===== src/rtl/alu_cmd_sequencer.sv =====
// alu_cmd_sequencer: issues one command at a time to a registered-output 16-bit ALU and returns one response per command
// CLK/RST          clock, asynchronous active-low reset
// CMD_*            command handshake (VALID/READY) carrying A, B, FUN
// ALU_A/B/FUN      registered drive to the ALU; ALU_OUT/ALU_CARRY/class flags come back
// RSP_*            response handshake (VALID/READY) carrying DATA, CARRY, ERR[0]=div-by-zero, ERR[1]=class mismatch
// OP_COUNT         completed responses; ERR_COUNT responses with nonzero ERR (both wrap)
module alu_cmd_sequencer #(
  parameter int         WIDTH    = 16,
  parameter logic [3:0] IDLE_FUN = 4'b1111,
  parameter int         CNT_W    = 16
) (
  input  logic             CLK,
  input  logic             RST,
  input  logic             CMD_VALID,
  output logic             CMD_READY,
  input  logic [WIDTH-1:0] CMD_A,
  input  logic [WIDTH-1:0] CMD_B,
  input  logic [3:0]       CMD_FUN,
  output logic [WIDTH-1:0] ALU_A,
  output logic [WIDTH-1:0] ALU_B,
  output logic [3:0]       ALU_FUN,
  input  logic [WIDTH-1:0] ALU_OUT,
  input  logic             ALU_CARRY,
  input  logic             ALU_ARITH,
  input  logic             ALU_LOGIC,
  input  logic             ALU_CMP,
  input  logic             ALU_SHIFT,
  output logic             RSP_VALID,
  input  logic             RSP_READY,
  output logic [WIDTH-1:0] RSP_DATA,
  output logic             RSP_CARRY,
  output logic [1:0]       RSP_ERR,
  output logic [CNT_W-1:0] OP_COUNT,
  output logic [CNT_W-1:0] ERR_COUNT
);
  localparam logic [1:0] IDLE = 2'd0, ISSUE = 2'd1, CAPTURE = 2'd2, DONE = 2'd3;
  logic [1:0] state;
  logic [3:0] op_fun;
  logic [3:0] cls_exp;
  logic       div0;
  // expected {arith, logic, cmp, shift} for the op in flight
  always_comb
    cls_exp = op_fun <= 4'd3  ? 4'b1000 :
              op_fun <= 4'd9  ? 4'b0100 :
              op_fun <= 4'd12 ? 4'b0010 :
              op_fun <= 4'd14 ? 4'b0001 : 4'b0000;
  assign div0      = CMD_FUN == 4'b0011 && CMD_B == '0;
  // gated by RST so the combinational ready is low while reset is held
  assign CMD_READY = RST && state == IDLE;
  assign RSP_VALID = state == DONE;
  always_ff @(posedge CLK or negedge RST)
    if (!RST) begin
      state     <= IDLE;
      op_fun    <= IDLE_FUN;
      ALU_A     <= '0;
      ALU_B     <= '0;
      ALU_FUN   <= IDLE_FUN;
      RSP_DATA  <= '0;
      RSP_CARRY <= 1'b0;
      RSP_ERR   <= 2'b00;
      OP_COUNT  <= '0;
      ERR_COUNT <= '0;
    end else
      case (state)
        IDLE:
          if (CMD_VALID && CMD_READY) begin
            op_fun  <= CMD_FUN;
            RSP_ERR <= div0 ? 2'b01 : 2'b00;
            if (div0) begin
              // refused without touching the ALU
              RSP_DATA  <= '1;
              RSP_CARRY <= 1'b0;
              state     <= DONE;
            end else begin
              ALU_A   <= CMD_A;
              ALU_B   <= CMD_B;
              ALU_FUN <= CMD_FUN;
              state   <= ISSUE;
            end
          end
        ISSUE: begin
          // ALU samples its inputs on this edge; flags still reflect op_fun
          ALU_FUN    <= IDLE_FUN;
          RSP_ERR[1] <= op_fun != 4'b1111 && {ALU_ARITH, ALU_LOGIC, ALU_CMP, ALU_SHIFT} != cls_exp;
          state      <= CAPTURE;
        end
        CAPTURE: begin
          RSP_DATA  <= ALU_OUT;
          RSP_CARRY <= op_fun <= 4'd1 ? ALU_CARRY : 1'b0;
          state     <= DONE;
        end
        DONE:
          if (RSP_READY) begin
            OP_COUNT <= OP_COUNT + CNT_W'(1);
            if (|RSP_ERR) ERR_COUNT <= ERR_COUNT + CNT_W'(1);
            state <= IDLE;
          end
        default: state <= IDLE;
      endcase
endmodule


===== config.mk =====
export PLATFORM = asap7
export DESIGN_NAME = alu_cmd_sequencer
export DESIGN_NICKNAME = d
export VERILOG_FILES = /design/src/rtl/alu_cmd_sequencer.sv
export SDC_FILE = /design/constraint.sdc
export NUM_CORES = 1
export LEC_CHECK = 0
export BUFFER_PORTS_ARGS = -buffer_cell BUFx3_ASAP7_75t_R
export CELL_PAD_IN_SITES_DETAIL_PLACEMENT = 0
export CELL_PAD_IN_SITES_GLOBAL_PLACEMENT = 1
export CORE_MARGIN = 1
export CORE_UTILIZATION = 38
export CORNER = TC
export DETAILED_ROUTE_END_ITERATION = 10
export PLACE_DENSITY = 0.85
export SYNTH_ARGS = -nofsm -noshare
export SYNTH_HDL_FRONTEND = slang
export SYNTH_SLANG_ARGS = --single-unit

===== constraint.sdc =====
# times in ps, capacitances in fF
create_clock -name CLK -period 290 [get_ports CLK]
set_clock_uncertainty 10 [all_clocks]
set_input_delay 29 -clock CLK [delete_from_list [all_inputs] [get_ports CLK]]
set_output_delay 29 -clock CLK [all_outputs]
set_load 10 [all_outputs]

==> results.ini, run 1 <==
[clock_network]
clkTransAtPathRegs_ps=30
cts_num_sinks=93
cts_root_buf=BUFx4
cts_buffer_depth=2
clk_latency_ps=67
cts_tree=done
htreeDepth=3
numCtsBuffers=9

[critical_path]
cp_max_fo=6
path_cells=OR3x1, OR5x2, OR4x1, OR3x1, XNOR2x2
critical_path.max_stage_delay_ps=68
rrSetupSlack_ps=-15
critPathKind=register to register
crit_path_frequent_cell=OR3x1
worstPathRequired_ps=330
endpoint_kind=register
crit_arrival_ps=345
critPathLaunchType=register
critPathSlowestCell=DFFASRHQNx1

[hold_path]
hp-class=primary input to asynchronous set/reset pin

[detailed_routing]
routedLengthm2_um=549
dr.pass1.iters=2
wire_per_inst_um=1.714
final_antenna_net_count=0
m3WireLength_um=829
postRouteWirelength_mm=1.615
via_count=5488
vias_per_cell=5.826
drtIter0Drc=120
drc=0
m4_length_um=121

[pwr]
swShare=0.4823
power.internal_w=0.001250
cellPowerDensity_nw_per_um2=24290
p_comb_frac=0.606
p_clk_frac=0.091
finalPower_w=0.002415
seq_power_share=0.303
peakVddDrop_mv=5.110
switchingPower_w=0.001165
power.leakage_nw=74.77

[sta]
fmax_ghz=3.282
rsz0062_at_grt=true
setup_viol=6
period_share=1.051
finalHoldViolCount=9
hold_ws_ps=-9.758
timing.slew.headroom=0.4080
finalWorstPathRequiredPeriod_ps=304.7
worstMarginPinSlew_ps=189.4
setup_slack_ps=-14.68
drv_slew=0

[grt]
grt_pass1_vias=5300
overflow=0
grt_usage=0.08562
grt_max_degree=94
grt_pass1_wl_mm=2.496

[placement]
dpl.hpwl_mm=1.104
place_congestion=0.5849
dp_cells=780
io_buffers=149

[layout]
drive_above_1_share=0.5142
final_common_cell=BUFx3
fillers=832
multi_input_area_um2=24.45
syn_to_final_growth_pct=52.49
nets=902
layout.cells.non_filler=942
layout_common_cells=BUFx3 (176), BUFx2 (139), INVx1 (98)
antennaDiodeCount=0
seq_area_um2=35.25

[die]
die_x_um=15.10
start_util=0.3849
die_area_um2=227.9
fp.coreArea_um2=169.4
placementRows=48
ios=150
die_y_um=15.10

[synthesis]
synth.avg_cell_area_um2=0.1509
synthTopCellsByArea=DFFASRHQNx1 (54%), INVx1 (6.6%), XNOR2x2 (5.4%)
synth_top_area_share=0.5408
seq_area_frac_synth=0.5408
ys_ff_latch=93
synth_top_flop_cell=DFFASRHQNx1
ys_types=30
synth_largest_area_cell=DFFASRHQNx1
async_flop_share=1.000
ys_warn_count=1
syn_inst=432
syn-cell-area_um2=65.19

[outcome]
outcome=finished, violations left
violations=negative hold slack, negative setup slack

[run]
maxCapViolCount=0

[cell usage after synthesis, drive strengths merged (9+ instances only)]
| cell | n |
|---|---|
| NAND2 | 37 |
| OR4 | 14 |
| BUF | 18 |
| OA22 | 16 |
| XNOR2 | 27 |
| INV | 98 |
| OR3 | 11 |
| AND2 | 9 |
| OA21 | 33 |
| DFFASRHQN | 93 |
| AO21 | 24 |
| NOR2 | 9 |
[per-stage QoR]
step / util / hold WS (ps) / cell area (um^2) / TNS, ps / setup WS, ps
after floorplan: - / -7.668 / 69.43 / -281.4 / -35.11
after global placement: 0.5115 / 36.58 / 86.62 / -40.98 / -10.08
after detailed placement: 0.5115 / 36.73 / 86.62 / -56.89 / -15.26
after CTS: 0.5723 / 0.4000 / 96.93 / -58.33 / -15.12
after global routing: 0.5869 / 0.03819 / 99.41 / -116.1 / -22.87
final: 0.5869 / -9.758 / 99.41 / -57.14 / -14.68
[power by group through the flow]
stage	clock (W)	sequential (W)	combinational, W
detailed placement	0	0.000740	0.00142
finish	0.000220	0.000731	0.00146
floorplan	0	0.000726	0.00107
CTS	0.000224	0.000729	0.00145
global route	0.000235	0.000742	0.00151
global placement	0	0.000737	0.00141
[worst paths after layout]
check / startpoint / endpoint / cells past startpoint
min: RST / OP_COUNT[11]$_DFFE_PN0P_ / 3
max in group asynchronous: RST / ALU_FUN[2]$_DFFE_PN1P_ / 3
max reg2reg: OP_COUNT[1]$_DFFE_PN0P_ / OP_COUNT[12]$_DFFE_PN0P_ / 5
min in group CLK: ALU_CARRY / RSP_CARRY$_DFFE_PN0P_ / 5
max: OP_COUNT[1]$_DFFE_PN0P_ / OP_COUNT[12]$_DFFE_PN0P_ / 5
min reg2reg: ALU_FUN[2]$_DFFE_PN1P_ / ALU_FUN[2]$_DFFE_PN1P_ / 1
[registers in the layout (all words and copies together), names as in the netlist, 2 cells and up]
name,cells
ERR_COUNT,16
state,2
RSP_ERR,2
op_fun,4
ALU_B,16
ALU_FUN,4
OP_COUNT,16
RSP_DATA,16
ALU_A,16
[critical path, delay by kind of cell, from the launching register on]
family | cells | cell delay, ps
xor+xnor | 1 | 29
simple gates | 4 | 181
flops | 1 | 68
[per-layer routing]
metal | track usage | share of wire | up-vias
M7 | 0 | 0 | -
M6 | 0 | 0 | 0
M5 | 0.04004 | 0.070 | 0
M4 | 0.02703 | 0.075 | 117
M3 | 0.1800 | 0.51 | 348
M2 | 0.1718 | 0.34 | 2936
M1 | - | - | 2087
[area by class of cell]
cell class | count | area share
Sequential cell | 93 | 0.3546
Multi-Input combinational cell | 223 | 0.2460
Clock inverter | 6 | 0.007627
Clock buffer | 10 | 0.01100
Tie cell | 93 | 0.04092
Tap cell | 96 | 0.02816
Timing Repair Buffer | 323 | 0.2686
Inverter | 98 | 0.04312
[cells by family after synthesis]
logic type	Yosys count	share of synthesized area
buffers and inverters	116	0.08701
xor gates and xnor gates	29	0.07247
AOI/OAI and AO/OA	92	0.1550
DFF	93	0.5408
and+or+nand+nor	101	0.1440
other	1	0.0006710
[repair_timing]
item	CTS	global route
gates resized for setup	5	0
endpoints found under the setup margin	14	23
pin swaps	7	8
cloned	1	0
setup buffers	0	6
endpoints found under the hold margin	146	26
hold buffers	113	26
No activity file was read; power rests on OpenSTA's default activity.
==> run 2: changes to the inputs <==
--- a/config.mk
+++ b/config.mk
@@ -12,7 +12,7 @@
 export CORE_UTILIZATION = 38
 export CORNER = TC
 export DETAILED_ROUTE_END_ITERATION = 10
-export PLACE_DENSITY = 0.85
+export PLACE_DENSITY_LB_ADDON = 0.3
 export SYNTH_ARGS = -nofsm -noshare
 export SYNTH_HDL_FRONTEND = slang
 export SYNTH_SLANG_ARGS = --single-unit
==> results.ini, run 2 (synthesis gave the netlist of run 1 again) <==
[clock_network]
clk_latency_ps=66  ; -2 ps
htreeDepth=3  ; unchanged
cts_root_buf=BUFx4
cts_buffer_depth=2  ; unchanged
cts_tree=done
cts_num_sinks=93  ; unchanged
numCtsBuffers=9  ; unchanged
clkTransAtPathRegs_ps=27  ; -3 ps

[layout]
layout.cells.non_filler=921  ; -2.2%
fin_area_um2=97.88  ; -1.5%
fillers=877  ; +5.4%
multi_input_area_um2=24.63  ; +0.72%
final_common_cell=BUFx3
nets=881  ; -2.3%
syn_to_final_growth_pct=50.15
drive_above_1_share=0.5042  ; -0.009942
seq_area_um2=35.25  ; unchanged
layout_common_cells=BUFx3 (169), BUFx2 (124), INVx1 (98)
final_util=0.5779  ; -0.009039
antennaDiodeCount=0  ; unchanged

[sta]
drv_slew=0  ; unchanged
fmax_ghz=3.272  ; -0.32%
setup_viol=10  ; +4
timing.slew.headroom=0.4249  ; +0.01681
rsz0062_at_grt=true
finalHoldViolCount=3  ; -6
worstMarginPinSlew_ps=184.0  ; -5.378 ps
hold_ws_ps=-1.246  ; +8.512 ps
period_share=1.054  ; +0.003358
finalWorstPathRequiredPeriod_ps=305.7  ; +0.9738 ps
setup_tns_ps=-87.08  ; -29.94 ps
setup_slack_ps=-15.65  ; -0.9738 ps

[detailed_routing]
drtIter0Drc=91  ; -24%
drc=0  ; unchanged
vias_per_cell=5.789  ; -0.63%
final_antenna_net_count=0  ; unchanged
via_count=5332  ; -2.8%
postRouteWirelength_mm=1.496  ; -7.4%
dr.pass1.iters=4  ; +2
wire_per_inst_um=1.624  ; -5.3%

[pwr]
cellPowerDensity_nw_per_um2=24510  ; +0.88%
finalPower_w=0.002399  ; -0.67%
swShare=0.4765  ; -0.005735
p_clk_frac=0.093  ; +0.002
switchingPower_w=0.001143  ; -1.9%
seq_power_share=0.305  ; +0.002
peakVddDrop_mv=4.815  ; -5.8%
power.internal_w=0.001256  ; +0.43%
power.leakage_nw=73.28  ; -2.0%
p_comb_frac=0.602  ; -0.004

[grt]
overflow=0  ; unchanged
grt_pass1_vias=5233  ; -1.3%
grt_max_degree=94  ; unchanged
grt_pass1_wl_mm=2.427  ; -2.8%
grt_usage=0.08195  ; -0.003669

[critical_path]
crit_arrival_ps=344  ; about the same
cp_max_fo=5  ; -1
endpoint_kind=register
critPathTopFamily=simple AND/OR/NAND/NOR gates
critPathKind=register to register
critPathSlowestCell=DFFASRHQNx1
crit_buf_inv=0  ; unchanged
worstPathRequired_ps=329  ; about the same
critPathLaunchType=register
critical_path.max_stage_delay_ps=71  ; +3 ps
path_cells=OR2x6, OR5x2, OR4x1, OR3x1, XNOR2x2

[die]
die_x_um=15.10  ; unchanged
fp.coreArea_um2=169.4  ; unchanged
start_util=0.3849  ; unchanged
ios=150  ; unchanged
placementRows=48  ; unchanged
die_y_um=15.10  ; unchanged
die_area_um2=227.9  ; unchanged

[run]
maxCapViolCount=0  ; unchanged

[placement]
place_congestion=0.5669  ; -3.1%
io_buffers=149  ; unchanged
dp_cells=776  ; -0.51%
dpl.hpwl_mm=1.074  ; -2.7%
postPlaceCellArea_um2=86.27  ; -0.40%

[outcome]
violations=negative hold slack, negative setup slack
outcome=finished, violations left

[hold_path]
hp-class=primary input to asynchronous set/reset pin

-- run 2: changes by cell type in the layout (fill, tap and decap cells not counted), sizes merged --
| cell | before | now |
|---|---|---|
| BUF | 333 | 313 |
| CKINVDC | 1 | 0 |
-- run 2: per-stage QoR --
stage                     setup WS [ps]  hold slack (ps)
after floorplan                  -35.11           -7.668
after global placement           -9.015            37.21
after detailed placement         -13.24            38.03
after CTS                        -17.07           0.2354
after global routing             -22.97         0.004240
final                            -15.65           -1.246
-- run 2: area by class of cell --
type	count	area share
clock buffers	11	0.01356
clock inverters	5	0.003873
inverters	98	0.04380
multi-input cells	223	0.2516
flip-flops and latches	93	0.3602
well taps	96	0.02860
tie cells	93	0.04156
repair buffers	302	0.2568
-- run 2: worst paths after layout --
kind,startpoint,endpoint,slack (ps),cells after the start
setup / recovery,state[0]$_DFFE_PN0P_,OP_COUNT[15]$_DFFE_PN0P_,-16,5
hold / removal,RST,OP_COUNT[12]$_DFFE_PN0P_,-1,3
setup reg to reg,state[0]$_DFFE_PN0P_,OP_COUNT[15]$_DFFE_PN0P_,-16,5
hold reg to reg,ALU_FUN[3]$_DFFE_PN1P_,ALU_FUN[3]$_DFFE_PN1P_,48,1
max in group asynchronous,RST,ALU_FUN[3]$_DFFE_PN1P_,171,3
min in group CLK,CMD_A[14],ALU_A[14]$_DFFE_PN0P_,4,4
-- run 2: metal layers --
metal  global-route usage  routed length (um)  share of wire  vias up
M7                      0                   0              0        -
M5                0.03553                  86          0.057        0
M3                 0.1663                 747           0.50      300
M4                0.03222                 137          0.092      104
M1                      -                   -              -     2046
M6                      0                   0              0        0
M2                 0.1685                 524           0.35     2882
-- run 2: tightest hold or removal path, delay by kind of cell --
kind | cells | cell delay [ps]
buffers and inverters | 3 | 83
-- run 2: repair_timing --
action	4_1_cts	5_1_grt
gates cloned	1	0
hold buffers	108	16
setup buffers	2	2
endpoints found under the hold margin	135	16
gates resized for setup	8	3
pin swaps	9	8
endpoints found under the setup margin	46	47
-- run 2: power groups by stage --
stage / sequential (W) / combinational, W / clock, W
after floorplan: 0.000726 / 0.00107 / 0
after global placement: 0.000740 / 0.00140 / 0
after detailed placement: 0.000742 / 0.00141 / 0
after CTS: 0.000731 / 0.00144 / 0.000226
after global routing: 0.000742 / 0.00149 / 0.000237
final: 0.000731 / 0.00144 / 0.000223
==> run 3: changes to the inputs <==
--- a/config.mk
+++ b/config.mk
@@ -13,6 +13,7 @@
 export CORNER = TC
 export DETAILED_ROUTE_END_ITERATION = 10
 export PLACE_DENSITY_LB_ADDON = 0.3
+export REMOVE_ABC_BUFFERS = 1
 export SYNTH_ARGS = -nofsm -noshare
 export SYNTH_HDL_FRONTEND = slang
 export SYNTH_SLANG_ARGS = --single-unit
==> results.ini, run 3 (synthesis gave the netlist of run 1 again) <==
[die]
ios=150  ; unchanged
die_x_um=15.10  ; unchanged
die_y_um=15.10  ; unchanged
die_area_um2=227.9  ; unchanged
placementRows=48  ; unchanged
fp.coreArea_um2=169.4  ; unchanged
start_util=0.3849  ; unchanged

[critical_path]
endpoint=OP_COUNT[15]$_DFFE_PN0P_
critical_path.max_stage_delay_ps=70  ; about the same
crit_path_start=state[0]$_DFFE_PN0P_
cp_max_fo=6  ; +1
cp_num_cells=5  ; unchanged
r2r_start=state[0]$_DFFE_PN0P_
crit_arrival_ps=344  ; about the same
ff2ff_path_depth=5  ; unchanged
worstPathRequired_ps=328  ; about the same
rrSetupSlack_ps=-15  ; about the same
timing.rr.end=OP_COUNT[15]$_DFFE_PN0P_
critPathLaunchType=register
endpoint_kind=register
crit_buf_inv=0  ; unchanged
critPathKind=register to register
critPathSlowestCell=DFFASRHQNx1
path_cells=OR2x6, OR5x2, OR4x1, OR3x1, XNOR2x2
critPathTopFamily=simple AND/OR/NAND/NOR gates

[sta]
rsz0062_at_grt=true
fmax_ghz=3.276  ; +0.14%
setup_viol=25  ; +15
setup_slack_ps=-15.24  ; +0.4155 ps
setup_tns_ps=-135.2  ; -48.09 ps
worstMarginPinSlew_ps=168.9  ; -15.16 ps
finalHoldViolCount=0  ; -3
period_share=1.053  ; -0.001433
finalWorstPathRequiredPeriod_ps=305.2  ; -0.4155 ps
timing.slew.headroom=0.4722  ; +0.04736
drv_slew=0  ; unchanged

[outcome]
violations=negative setup slack
outcome=finished, violations left

[clock_network]
htreeDepth=3  ; unchanged
cts_num_sinks=93  ; unchanged
clkTransAtPathRegs_ps=26  ; about the same
cts_root_buf=BUFx4
cts_tree=done
cts_buffer_depth=2  ; unchanged
clk_latency_ps=65  ; about the same
numCtsBuffers=9  ; unchanged

[detailed_routing]
wire_per_inst_um=1.606  ; -1.1%
postRouteWirelength_mm=1.466  ; -2.0%
final_antenna_net_count=0  ; unchanged
dr.pass1.iters=4  ; unchanged
vias_per_cell=5.693  ; -1.7%
drtIter0Drc=107  ; +18%
drc=0  ; unchanged
via_count=5198  ; -2.5%

[placement]
pre_cts_slack_ps=-10.04  ; +3.202 ps
place_congestion=0.5503  ; -2.9%
io_buffers=149  ; unchanged
dpl.hpwl_mm=1.067  ; -0.65%
postPlaceCellArea_um2=86.69  ; +0.49%

[layout]
drive_above_1_share=0.4982  ; -0.006078
antennaDiodeCount=0  ; unchanged
fin_area_um2=97.29  ; -0.60%
layout_common_cells=BUFx3 (175), BUFx2 (112), INVx1 (98)
nets=873  ; -0.91%
final_common_cell=BUFx3
syn_to_final_growth_pct=49.25
fillers=923  ; +5.2%

[pwr]
cellPowerDensity_nw_per_um2=24740  ; +0.93%
power.leakage_nw=73.25  ; about the same
peakVddDrop_mv=5.236  ; +8.8%

[run]
maxCapViolCount=0  ; unchanged

[grt]
overflow=0  ; unchanged
grt_pass1_vias=5262  ; +0.55%
grt_usage=0.07981  ; -0.002137
grt_pass1_wl_mm=2.374  ; -2.2%
grt_max_degree=94  ; unchanged

[hold_path]
min_path_cells=5
hp-class=primary input to register

## run 3: cell count changes in the layout (fill, tap and decap cells not counted), moves of 2 or more
cell	before	now
INVx3	4	2
INVx5	0	2
BUFx2	124	112
NOR2x1	7	9
BUFx3	169	175
NOR2x2	2	0
## run 3: metrics by stage
step	utilization	cells	power, W	hold slack [ps]
finish	0.5745	913	0.002407	3.692
global route	0.5745	913	0.002480	0.3049
CTS	0.5702	908	0.002412	0.7465
detailed placement	0.5119	783	0.002158	37.68
global placement	0.5119	783	0.002147	36.47
floorplan	-	506	0.001777	-7.668
## run 3: repair_timing
item	CTS	global route
setup endpoints to repair	47	49
gates cloned	0	0
pin swaps	8	5
hold buffers	109	2
hold endpoints to repair	146	2
setup buffers	0	3
gates resized for setup	7	11
## run 3: per-layer routing
layer	vias to the layer above	GRT usage	routed length, um
M4	114	0.02495	114
M5	0	0.03643	92
M3	252	0.1711	758
M2	2806	0.1573	500
M6	0	0	0
M1	2026	-	-
M7	-	0	0
## run 3: worst min-delay path by stage
stage / start / end / slack [ps]
after floorplan: RST / ALU_FUN[0]$_DFFE_PN1P_ / -8
after global placement: RSP_READY / state[0]$_DFFE_PN0P_ / 36
after detailed placement: RSP_READY / state[0]$_DFFE_PN0P_ / 38
after CTS: ALU_CARRY / RSP_CARRY$_DFFE_PN0P_ / 0.7
after global routing: ALU_OUT[11] / RSP_DATA[11]$_DFFE_PN0P_ / 0.3
final: ALU_CARRY / RSP_CARRY$_DFFE_PN0P_ / 4
## run 3: power breakdown
part	internal, W	switching [W]
sequential	0.000611	0.000116
combinational	0.000559	0.000895
clock	0.0000954	0.000131
total	0.00127	0.00114
## run 3: worst register-to-register path: stages, from the launching register on
cell	delay, ps
DFFASRHQNx1	70
OR2x6	34
OR5x2	55
OR4x1	55
OR3x1	36
XNOR2x2	29
## run 3: area by class of cell
type | instances | area [um^2] | share of cell area
clock buffer | 12 | 1.400 | 0.01439
clock inverter | 4 | 0.3499 | 0.003597
inverter | 98 | 4.287 | 0.04406
multi-input combinational | 222 | 24.36 | 0.2504
sequential | 93 | 35.25 | 0.3624
tap | 96 | 2.799 | 0.02877
tie | 93 | 4.068 | 0.04181
timing repair buffer | 295 | 24.77 | 0.2546
